`src/rtl/uart_rx_ctrl.sv`:
```
// UART receive frame sequencer: start detect, bit timing,
// LSB-first deserialise, parity/stop check, result pulses.
//
// Ports:
//   CLK          oversampling clock (Prescale x bit rate)
//   RST          synchronous active-low reset
//   RX_IN        synchronised serial line, idle high
//   Prescale     oversampling ratio (8 or 16)
//   PAR_EN       a parity bit follows the data bits
//   PAR_TYP      0 = even parity, 1 = odd parity
//   sampled_bit  majority-voted bit from the sampler
//   edge_cnt     oversample edge index within the bit
//   data_samp_en sampler enable (high while in a frame)
//   P_DATA       received byte, updated with data_valid
//   data_valid   1-cycle pulse, good frame
//   par_err      1-cycle pulse, parity mismatch
//   stp_err      1-cycle pulse, stop bit sampled low
module uart_rx_ctrl #(
    parameter int DATA_W = 8
) (
    input  logic              CLK,
    input  logic              RST,
    input  logic              RX_IN,
    input  logic [5:0]        Prescale,
    input  logic              PAR_EN,
    input  logic              PAR_TYP,
    input  logic              sampled_bit,
    output logic [5:0]        edge_cnt,
    output logic              data_samp_en,
    output logic [DATA_W-1:0] P_DATA,
    output logic              data_valid,
    output logic              par_err,
    output logic              stp_err
);

    localparam int CNT_W = (DATA_W > 1) ? $clog2(DATA_W) : 1;
    localparam logic [CNT_W-1:0] LAST_BIT = CNT_W'(DATA_W - 1);
    localparam logic [CNT_W-1:0] CNT_ONE  = CNT_W'(1);

    localparam logic [2:0] IDLE   = 3'd0;
    localparam logic [2:0] START  = 3'd1;
    localparam logic [2:0] DATA   = 3'd2;
    localparam logic [2:0] PARITY = 3'd3;
    localparam logic [2:0] STOP   = 3'd4;

    logic [2:0]        state;
    logic [5:0]        ps_q;
    logic              pe_q;
    logic              pt_q;
    logic [CNT_W-1:0]  bit_cnt;
    logic [DATA_W-1:0] shift_reg;
    logic              par_flag;
    logic [5:0]        ps_last;
    logic              bit_end;

    // Prescale of 0 gives ps_last = 63, so the counter
    // still wraps and the frame still terminates.
    assign ps_last = ps_q - 6'd1;
    assign bit_end = (edge_cnt == ps_last);

    always_ff @(posedge CLK) begin
        if (!RST) begin
            state        <= IDLE;
            ps_q         <= '0;
            pe_q         <= 1'b0;
            pt_q         <= 1'b0;
            bit_cnt      <= '0;
            shift_reg    <= '0;
            par_flag     <= 1'b0;
            edge_cnt     <= '0;
            data_samp_en <= 1'b0;
            P_DATA       <= '0;
            data_valid   <= 1'b0;
            par_err      <= 1'b0;
            stp_err      <= 1'b0;
        end else begin
            data_valid <= 1'b0;
            par_err    <= 1'b0;
            stp_err    <= 1'b0;
            case (state)
                IDLE: begin
                    edge_cnt     <= '0;
                    data_samp_en <= 1'b0;
                    if (!RX_IN) begin
                        state        <= START;
                        ps_q         <= Prescale;
                        pe_q         <= PAR_EN;
                        pt_q         <= PAR_TYP;
                        data_samp_en <= 1'b1;
                    end
                end
                START, DATA, PARITY, STOP: begin
                    data_samp_en <= 1'b1;
                    edge_cnt     <= bit_end ? 6'd0 : edge_cnt + 6'd1;
                    if (bit_end) begin
                        case (state)
                            START: begin
                                if (sampled_bit) begin
                                    // glitch: drop silently
                                    state        <= IDLE;
                                    data_samp_en <= 1'b0;
                                end else begin
                                    state   <= DATA;
                                    bit_cnt <= '0;
                                end
                            end
                            DATA: begin
                                shift_reg[bit_cnt] <= sampled_bit;
                                if (bit_cnt == LAST_BIT) begin
                                    state <= pe_q ? PARITY : STOP;
                                end else begin
                                    bit_cnt <= bit_cnt + CNT_ONE;
                                end
                            end
                            PARITY: begin
                                par_flag <= (sampled_bit !=
                                    (pt_q ? ~^shift_reg : ^shift_reg));
                                state    <= STOP;
                            end
                            default: begin
                                state        <= IDLE;
                                data_samp_en <= 1'b0;
                                par_flag     <= 1'b0;
                                par_err      <= par_flag;
                                stp_err      <= ~sampled_bit;
                                if (!par_flag && sampled_bit) begin
                                    data_valid <= 1'b1;
                                    P_DATA     <= shift_reg;
                                end
                            end
                        endcase
                    end
                end
                default: begin
                    state        <= IDLE;
                    edge_cnt     <= '0;
                    data_samp_en <= 1'b0;
                end
            endcase
        end
    end

endmodule
```
`config.mk`:
```
export PLATFORM = asap7
export DESIGN_NAME = uart_rx_ctrl
export DESIGN_NICKNAME = d
export VERILOG_FILES = /design/src/rtl/uart_rx_ctrl.sv
export SDC_FILE = /design/constraint.sdc
export NUM_CORES = 1
export LEC_CHECK = 0
export BUFFER_PORTS_ARGS = -buffer_cell BUFx2_ASAP7_75t_R
export CORE_ASPECT_RATIO = 1.1
export CORE_MARGIN = 1
export CORE_UTILIZATION = 50
export CORNER = TC
export DETAILED_ROUTE_END_ITERATION = 10
export PLACE_DENSITY = 0.7
export SYNTH_ARGS = -nofsm -noshare
export SYNTH_HDL_FRONTEND = slang
export SYNTH_SLANG_ARGS = --single-unit
```
`constraint.sdc`:
```
# times in ps, capacitances in fF
create_clock -name CLK -period 520 [get_ports CLK]
set_clock_uncertainty 10 [all_clocks]
set_input_delay 104 -clock CLK [delete_from_list [all_inputs] [get_ports CLK]]
set_output_delay 104 -clock CLK [all_outputs]
set_load 1 [all_outputs]
```
==> flow_metrics.tcl, run 1 <==
set metrics [dict create \
    rsz0062_at_grt "no" \
    seqCellArea_um2 12.0 \
    max_slew_margin_pct 50.6 \
    endpoint_kind "flip-flop" \
    port_buffers 29 \
    synth_area_um2 32.7 \
    power_density_nw_per_um2 6280 \
    avgSynthCellArea_um2 0.128 \
    crit_slowest_cell "AND4x1" \
    postCtsSetupBuffers 0 \
    final_nets 290 \
    drc_errors 0 \
    maxCapViolCount 0 \
    synth_cells 256 \
    ant_nets 0 \
    dp_cells 333 \
    htreeDepth 2 \
    fmax_mhz 2570 \
    die_w_um 9.71 \
    final_cell_mix "DFFHQNx1 (41), INVx1 (40), BUFx2 (35)" \
    critPathBufInv 0 \
    cts_buffers 5 \
    clk_pin_slew_ps 36 \
    worstPathArrival_ps 433 \
    initial_core_util_pct 50.9 \
    hpwlAfterDp_um 387 \
    grt_first_pass_wirelength_um 886 \
    drive_gt1_share_pct 37.6 \
    gp_congestion 0.511 \
    finalPower_mw 0.225 \
    drt_wl_total_um 508 \
    clock-sinks 41 \
    status "finished clean" \
    ys.warnings.count 1 \
    core_um2 64.2 \
    wl_per_cell_um 1.49 \
    vias 2151 \
    drt_iter0_drc 46 \
    syn-num-nets 268 \
    setup_tns_ps 0 \
    ys_seq_elements 41 \
    track_usage_pct 6.52 \
    die-area_um2 102 \
    clk_latency_ps 54 \
    via_per_inst 6.31 \
    clock_path_buffers 2 \
    ys_types 29 \
    num_rows 31 \
    crit_top_cell "AND4x1" \
    cts_resized 0 \
    drv_slew 0 \
    cts-root-buf "BUFx2" \
    crit_family "simple AND/OR/NAND/NOR gates" \
    grt_max_degree 35 \
    cts_tree "done" \
    power_leakage_nw 32.3 \
    io-pin-count 30 \
    critPathLaunchType "flip-flop" \
    path_cells "AND4x2 > AND4x1 > AO211x2 > AND4x1 > NOR2x1 > AND2x2" \
    ir_drop_mv 1.32 \
    cp.required_ps 564 \
    criticalPathCategory "flip-flop to flip-flop" \
    die_y_um 10.5 \
    fin_crit_sh_pct 74.7 \
    area_growth_pct 9.78 \
    hp-class "flip-flop to flip-flop" \
    dr.pass1.iters 2 \
    setup_viol 0 \
    fin_cells 341 \
    worst_path_largest_cell_delay_ps 95 \
    multiInputGateArea_um2 17.6 \
    cp_max_fo 18 \
    cts_hold_buffers 0 \
    yosysSeqAreaShare_pct 36.6 \
    overflow 0 \
    hold_viol_final 0 \
    worst_pin_slew_ps 158 \
    final_common_cell "DFFHQNx1" \
    n_antenna_cell 0 \
    grt_pass1_vias 2089 \
    min_period_ps 389 \
    fillers 350 \
]
==> final cells by class <==
| type | count | area share (%) |
|---|---|---|
| clock buffer | 7 | 1.55 |
| clock inverter | 1 | 0.203 |
| inverter | 40 | 4.88 |
| multi-input combinational | 161 | 49.1 |
| sequential | 41 | 33.3 |
| tap | 62 | 5.04 |
| timing repair buffer | 29 | 5.90 |
==> final timing paths <==
| path | startpoint | endpoint | slack, ps | depth (start not counted) |
|---|---|---|---|---|
| setup / recovery | ps_q[0] | edge_cnt[5] | 131 | 6 |
| hold / removal | par_flag | data_valid | 54 | 1 |
| setup reg to reg | ps_q[0] | edge_cnt[5] | 131 | 6 |
| hold reg to reg | par_flag | data_valid | 54 | 1 |
==> worst register-to-register path: cells and delay by family (launching register included) <==
kind / cells / stage delay (ps)
AO/OA/AOI/OAI: 1 / 29
AND/OR/NAND/NOR: 5 / 278
flip-flops: 1 / 73
==> cells by family after synthesis <==
| logic type | share of synthesized area (%) |
|---|---|
| flip-flops | 36.6 |
| buffers and inverters | 9.51 |
| XOR/XNOR | 8.88 |
| AND/OR/NAND/NOR | 23.3 |
| AO/OA/AOI/OAI | 21.7 |
==> metal layers <==
layer,GRT usage [%],vias up,wire length [um]
M7,0,-,0
M6,0,0,0
M5,1.70,0,12
M4,2.38,17,38
M3,14.3,81,259
M2,13.1,1143,197
M1,-,910,-
==> metrics by stage <==
step / area (um^2) / hold WS, ps / setup slack, ps / utilization [%]
floorplan: 32.7 / 52.2 / 203 / -
global placement: 35.2 / 55.1 / 141 / 54.9
detailed placement: 35.2 / 55.7 / 136 / 54.9
CTS: 35.9 / 54.1 / 133 / 55.9
global route: 35.9 / 56.5 / 121 / 55.9
finish: 35.9 / 53.8 / 131 / 55.9
==> power breakdown <==
group / switching (mW) / internal (mW) / total, mW
Sequential: 0.00791 / 0.103 / 0.110
Clock: 0.0299 / 0.0160 / 0.0459
Combinational: 0.0366 / 0.0322 / 0.0688
==> cell usage after synthesis <==
cell type | instances | share of area, %
OA211x2 | 25 | 8.9
BUFx12f | 1 | 0.80
NAND2x1 | 25 | 6.7
OA21x2 | 6 | 1.9
AND5x2 | 1 | 0.89
NOR2x1 | 3 | 0.80
AO21x1 | 21 | 5.6
BUFx6f | 2 | 0.89
BUFx2 | 11 | 2.5
XNOR2x1 | 1 | 0.54
OR3x1 | 4 | 1.1
AND3x1 | 18 | 4.8
AOI221x1 | 1 | 0.63
XOR2x2 | 4 | 2.0
OAI21x1 | 1 | 0.36
AND4x2 | 5 | 1.8
AOI21x1 | 5 | 1.8
OA221x2 | 1 | 0.71
AO211x2 | 1 | 0.71
AND2x2 | 11 | 2.9
NOR3x1 | 1 | 0.49
DFFHQNx1 | 41 | 37
INVx1 | 40 | 5.4
AND5x1 | 2 | 0.71
OR2x2 | 1 | 0.27
XNOR2x2 | 13 | 6.4
OR4x1 | 3 | 0.94
AND4x1 | 6 | 1.9
AOI211x1 | 2 | 1.1
Note: power is estimated with default switching activity, not from simulation.
==> inputs of run 2 (changes only) <==
--- a/config.mk
+++ b/config.mk
@@ -11,7 +11,7 @@
 export CORE_UTILIZATION = 50
 export CORNER = TC
 export DETAILED_ROUTE_END_ITERATION = 10
-export PLACE_DENSITY = 0.7
+export PLACE_DENSITY = 0.72
 export SYNTH_ARGS = -nofsm -noshare
 export SYNTH_HDL_FRONTEND = slang
 export SYNTH_SLANG_ARGS = --single-unit
==> constraint.sdc (replaced) <==
# times in ps, capacitances in fF
create_clock -name CLK -period 340 [get_ports CLK]
set_clock_uncertainty 10 [all_clocks]
set_input_delay 68 -clock CLK [delete_from_list [all_inputs] [get_ports CLK]]
set_output_delay 68 -clock CLK [all_outputs]
set_load 1 [all_outputs]
==> run 2 against run 1 <==
  * Clock-buffer cell count stayed put
  * Clock power grew 53%
  * Setup slack worse by 120 ps
  * Critical path type unchanged
  * Critical endpoint is now shift_reg[6]
  * Largest power group unchanged
==> flow_metrics.tcl, run 2 (synthesis gave the netlist of run 1 again) <==
set metrics [dict create \
    finalPower_mw 0.354 \
    cts_buffers 5 \
    core_um2 64.2 \
    pre_cts_ws_ps 14.2 \
    clock_path_buffers 2 \
    setup_slack_ps 14.8 \
    via_per_inst 6.38 \
    pwr-share-clk_pct 19.9 \
    initial_core_util_pct 50.9 \
    cp.required_ps 374 \
    dpl_cell_area_um2 36.3 \
    endpoint_kind "flip-flop" \
    grt_max_degree 25 \
    htreeDepth 2 \
    final_nets 302 \
    setup_viol 0 \
    r2r.worst_path.cells 7 \
    fillers 346 \
    cts_hold_buffers 0 \
    n_antenna_cell 0 \
    cts_resized 0 \
    ant_nets 0 \
    criticalPathCategory "flip-flop to flip-flop" \
    die_w_um 9.71 \
    switching_share_pct 32.8 \
    finalInstanceArea_um2 37.0 \
    die-area_um2 102 \
    wl_per_cell_um 1.51 \
    gp_congestion 0.522 \
    drt_wl_total_um 533 \
    final_core_util_pct 57.6 \
    postCtsSetupBuffers 0 \
    drt_iter0_drc 62 \
    power_density_nw_per_um2 9580 \
    rsz0062_at_grt "no" \
    critPathLaunchType "flip-flop" \
    clk_latency_ps 54 \
    final_cell_mix "DFFHQNx1 (41), INVx1 (40), BUFx2 (35)" \
    power_leakage_nw 34.4 \
    area_growth_pct 13.2 \
    fmax_mhz 3080 \
    fin_crit_sh_pct 95.6 \
    switchingPower_mw 0.116 \
    grt_first_pass_wirelength_um 896 \
    min_period_ps 325 \
    track_usage_pct 6.56 \
    comb_power_share_pct 33.4 \
    port_buffers 29 \
    hpwlAfterDp_um 411 \
    maxCapViolCount 0 \
    io-pin-count 30 \
    min_path_cells 2 \
    grt_pass1_vias 2148 \
    overflow 0 \
    vias 2252 \
    setup_tns_ps 0 \
    cts-root-buf "BUFx2" \
    worstPathArrival_ps 359 \
    hold_viol_final 0 \
    clk_pin_slew_ps 36 \
    die_y_um 10.5 \
    internal_power_mw 0.238 \
    final_common_cell "DFFHQNx1" \
    drive_gt1_share_pct 40.2 \
    dr.pass1.iters 2 \
    max_slew_margin_pct 78.2 \
    worst_pin_slew_ps 69.7 \
    ir_drop_mv 1.76 \
    status "finished clean" \
    num_rows 31 \
    seq_power_share_pct 46.7 \
    clock-sinks 41 \
    hp-class "primary input to flip-flop" \
    cts_tree "done" \
    cp_max_fo 10 \
    drv_slew 0 \
    drc_errors 0 \
]
-- run 2: power groups by stage --
stage | clock, mW | sequential, mW | combinational [mW]
floorplan | 0 | 0.173 | 0.102
global placement | 0 | 0.172 | 0.117
detailed placement | 0 | 0.172 | 0.118
CTS | 0.0714 | 0.166 | 0.119
global route | 0.0749 | 0.166 | 0.124
finish | 0.0703 | 0.166 | 0.118
-- run 2: layer usage --
| metal | GRT usage [%] | routed length [um] |
|---|---|---|
| M7 | 0 | 0 |
| M6 | 0 | 0 |
| M5 | 2.03 | 16 |
| M4 | 2.11 | 28 |
| M3 | 14.6 | 277 |
| M2 | 12.8 | 210 |
-- run 2: area by class of cell --
type | instances | area [um^2] | area share (%)
clock buffers | 7 | 0.554 | 1.50
clock inverters | 1 | 0.0729 | 0.197
inverters | 40 | 1.75 | 4.73
multi-input cells | 161 | 17.6 | 47.6
flip-flops and latches | 41 | 12.0 | 32.3
well taps | 62 | 1.81 | 4.89
repair buffers | 41 | 3.22 | 8.72
-- run 2: critical path: stages (launching register included) --
cell and delay, ps:
DFFHQNx1 64, XOR2x2 44, AND4x1 33, AO211x2 29, AND4x1 52, BUFx6f 32, AND3x1 28, OA221x2 23
-- run 2: worst paths after layout --
| kind | startpoint | end | slack [ps] |
|---|---|---|---|
| setup reg to reg | ps_q[5] | shift_reg[6] | 15 |
| hold reg to reg | par_flag | data_valid | 55 |
| setup / recovery | ps_q[5] | shift_reg[6] | 15 |
| hold / removal | Prescale[5] | ps_q[5] | 30 |
-- run 2: metrics by stage --
| stage | hold slack [ps] | instances |
|---|---|---|
| 2_1_floorplan | 52.2 | 256 |
| 3_3_place_gp | 55.7 | 345 |
| 3_5_place_dp | 55.9 | 345 |
| 4_1_cts | 29.0 | 353 |
| 5_1_grt | 26.3 | 353 |
| 6_report | 30.4 | 353 |
==> inputs of run 3 (changes only) <==
--- a/config.mk
+++ b/config.mk
@@ -7,9 +7,10 @@
 export LEC_CHECK = 0
 export BUFFER_PORTS_ARGS = -buffer_cell BUFx2_ASAP7_75t_R
 export CORE_ASPECT_RATIO = 1.1
-export CORE_MARGIN = 1
+export CORE_MARGIN = 1.2
 export CORE_UTILIZATION = 50
 export CORNER = TC
+export CTS_BUF_LIST = BUFx4_ASAP7_75t_R BUFx8_ASAP7_75t_R BUFx16f_ASAP7_75t_R
 export DETAILED_ROUTE_END_ITERATION = 10
 export PLACE_DENSITY = 0.72
 export SYNTH_ARGS = -nofsm -noshare
==> run 3 against run 2 <==
  * Combinational power hardly changed
  * Setup slack better by 4.2 ps
  * Sequential power barely moved
  * Via count decreased by 3.2%
  * Register-to-register slack better by 4 ps
  * Sequential share of layout area down 0.10 points
  * Global-route usage shrank 0.49 points
  * Clock-buffer cell count unchanged
  * Cell count decreased by 0.57%
  * Maximum frequency rose by 1.3%
==> flow_metrics.tcl, run 3 (synthesis gave the netlist of run 1 again) <==
set metrics [dict create \
    port_buffers 29 \
    fin_crit_sh_pct 94.4 \
    seq_power_share_pct 44.8 \
    drive_gt1_share_pct 40.2 \
    endpoint_kind "flip-flop" \
    cts_buffers 5 \
    cts_hold_buffers 0 \
    clock_path_buffers 2 \
    initial_core_util_pct 53.0 \
    final_cell_mix "DFFHQNx1 (41), INVx1 (40), BUFx2 (29)" \
    setup_slack_ps 19.0 \
    grt_max_degree 24 \
    drv_slew 0 \
    cp.required_ps 375 \
    ir_drop_mv 2.58 \
    die-area_um2 110 \
    overflow 0 \
    cp_max_fo 8 \
    drt_wl_total_um 528 \
    m3_length_um 259 \
    fmax_mhz 3120 \
    vias 2180 \
    worst_pin_slew_ps 69.0 \
    path_cells "AND4x2 > AND4x1 > AO211x2 > AND4x1 > BUFx3 > AND3x1 > OA21x2" \
    pwr-share-clk_pct 23.9 \
    via_per_inst 6.21 \
    hp-class "primary input to flip-flop" \
    postCtsSetupBuffers 0 \
    crit_top_cell "AND4x1" \
    rsz0062_at_grt "no" \
    area_growth_pct 13.5 \
    final_core_util_pct 60.1 \
    comb_power_share_pct 31.3 \
    wl_m2_um 208 \
    setup_viol 0 \
    wl_per_cell_um 1.50 \
    power_density_nw_per_um2 10000 \
    final_common_cell "DFFHQNx1" \
    ant_nets 0 \
    internal_power_mw 0.256 \
    num_rows 30 \
    fillers 343 \
    worst_path_largest_cell_delay_ps 57 \
    grt_first_pass_wirelength_um 888 \
    io-pin-count 30 \
    die_y_um 10.9 \
    setup_tns_ps 0 \
    pre_cts_ws_ps 17.6 \
    min_path_cells 2 \
    hold_viol_final 0 \
    worstPathArrival_ps 356 \
    cts-root-buf "BUFx4" \
    clk_latency_ps 56 \
    drt_iter0_drc 30 \
    clk_pin_slew_ps 24 \
    cts_tree "done" \
    min_period_ps 321 \
    clock-sinks 41 \
    switching_share_pct 31.0 \
    drc_errors 0 \
    grt_pass1_vias 2145 \
    htreeDepth 2 \
    gp_congestion 0.513 \
    power_leakage_nw 34.6 \
    n_antenna_cell 0 \
    switchingPower_mw 0.115 \
    criticalPathCategory "flip-flop to flip-flop" \
    die_w_um 10.1 \
    core_um2 61.7 \
    critPathLaunchType "flip-flop" \
    crit_slowest_cell "DFFHQNx1" \
    dr.pass1.iters 2 \
    maxCapViolCount 0 \
    final_nets 302 \
    hpwlAfterDp_um 413 \
    r2r.worst_path.cells 7 \
    cts_resized 0 \
    status "finished clean" \
    max_slew_margin_pct 78.5 \
    routed-wl-m4_um 43 \
    track_usage_pct 6.07 \
]
run 3: cell count changes in the layout (fill, tap and decap cells not counted):
cell / change
BUFx2: -6
BUFx4: +6
BUFx3: +1
BUFx4f: -1
BUFx6f: -1
BUFx8: +1
run 3: layer usage:
metal	vias up	GRT usage, %	share of wire (%)
M6	0	0	0
M5	0	2.01	3.2
M1	934	-	-
M7	-	0	0
M2	1152	12.4	39
M3	78	12.4	49
M4	16	2.66	8.1
run 3: final cells by class:
| type | instances | area (um^2) | share of cell area [%] |
|---|---|---|---|
| repair buffers | 41 | 3.16 | 8.53 |
| clock inverters | 1 | 0.0729 | 0.197 |
| flip-flops and latches | 41 | 12.0 | 32.2 |
| well taps | 60 | 1.75 | 4.72 |
| inverters | 40 | 1.75 | 4.72 |
| clock buffers | 7 | 0.787 | 2.12 |
| multi-input cells | 161 | 17.6 | 47.5 |
run 3: per-stage QoR:
stage                     hold WS, ps  power, mW  area (um^2)  instances
after global placement           55.6      0.288         36.2        343
after CTS                        30.5      0.373         37.1        351
after detailed placement         56.5      0.288         36.2        343
after global routing             30.0      0.382         37.1        351
final                            31.7      0.371         37.1        351
after floorplan                  52.2      0.275         32.7        256
run 3: final timing paths:
| kind | startpoint | end | slack, ps |
|---|---|---|---|
| max | ps_q[0] | shift_reg[2] | 19 |
| min | Prescale[1] | ps_q[1] | 32 |
| max reg2reg | ps_q[0] | shift_reg[2] | 19 |
| min reg2reg | par_flag | data_valid | 56 |
run 3: power groups by stage:
stage               logic, mW  clock network [mW]  registers (mW)
floorplan               0.102                   0           0.173
global placement        0.116                   0           0.172
detailed placement      0.116                   0           0.172
CTS                     0.116              0.0903           0.166
global route            0.122              0.0938           0.167
finish                  0.116              0.0886           0.166
run 3: critical path, delay by kind of cell, from the launching register on:
kind / cells / cell delay, ps
and+or+nand+nor: 4 / 155
DFF: 1 / 57
AOI/OAI and AO/OA: 2 / 50
buffers and inverters: 1 / 37
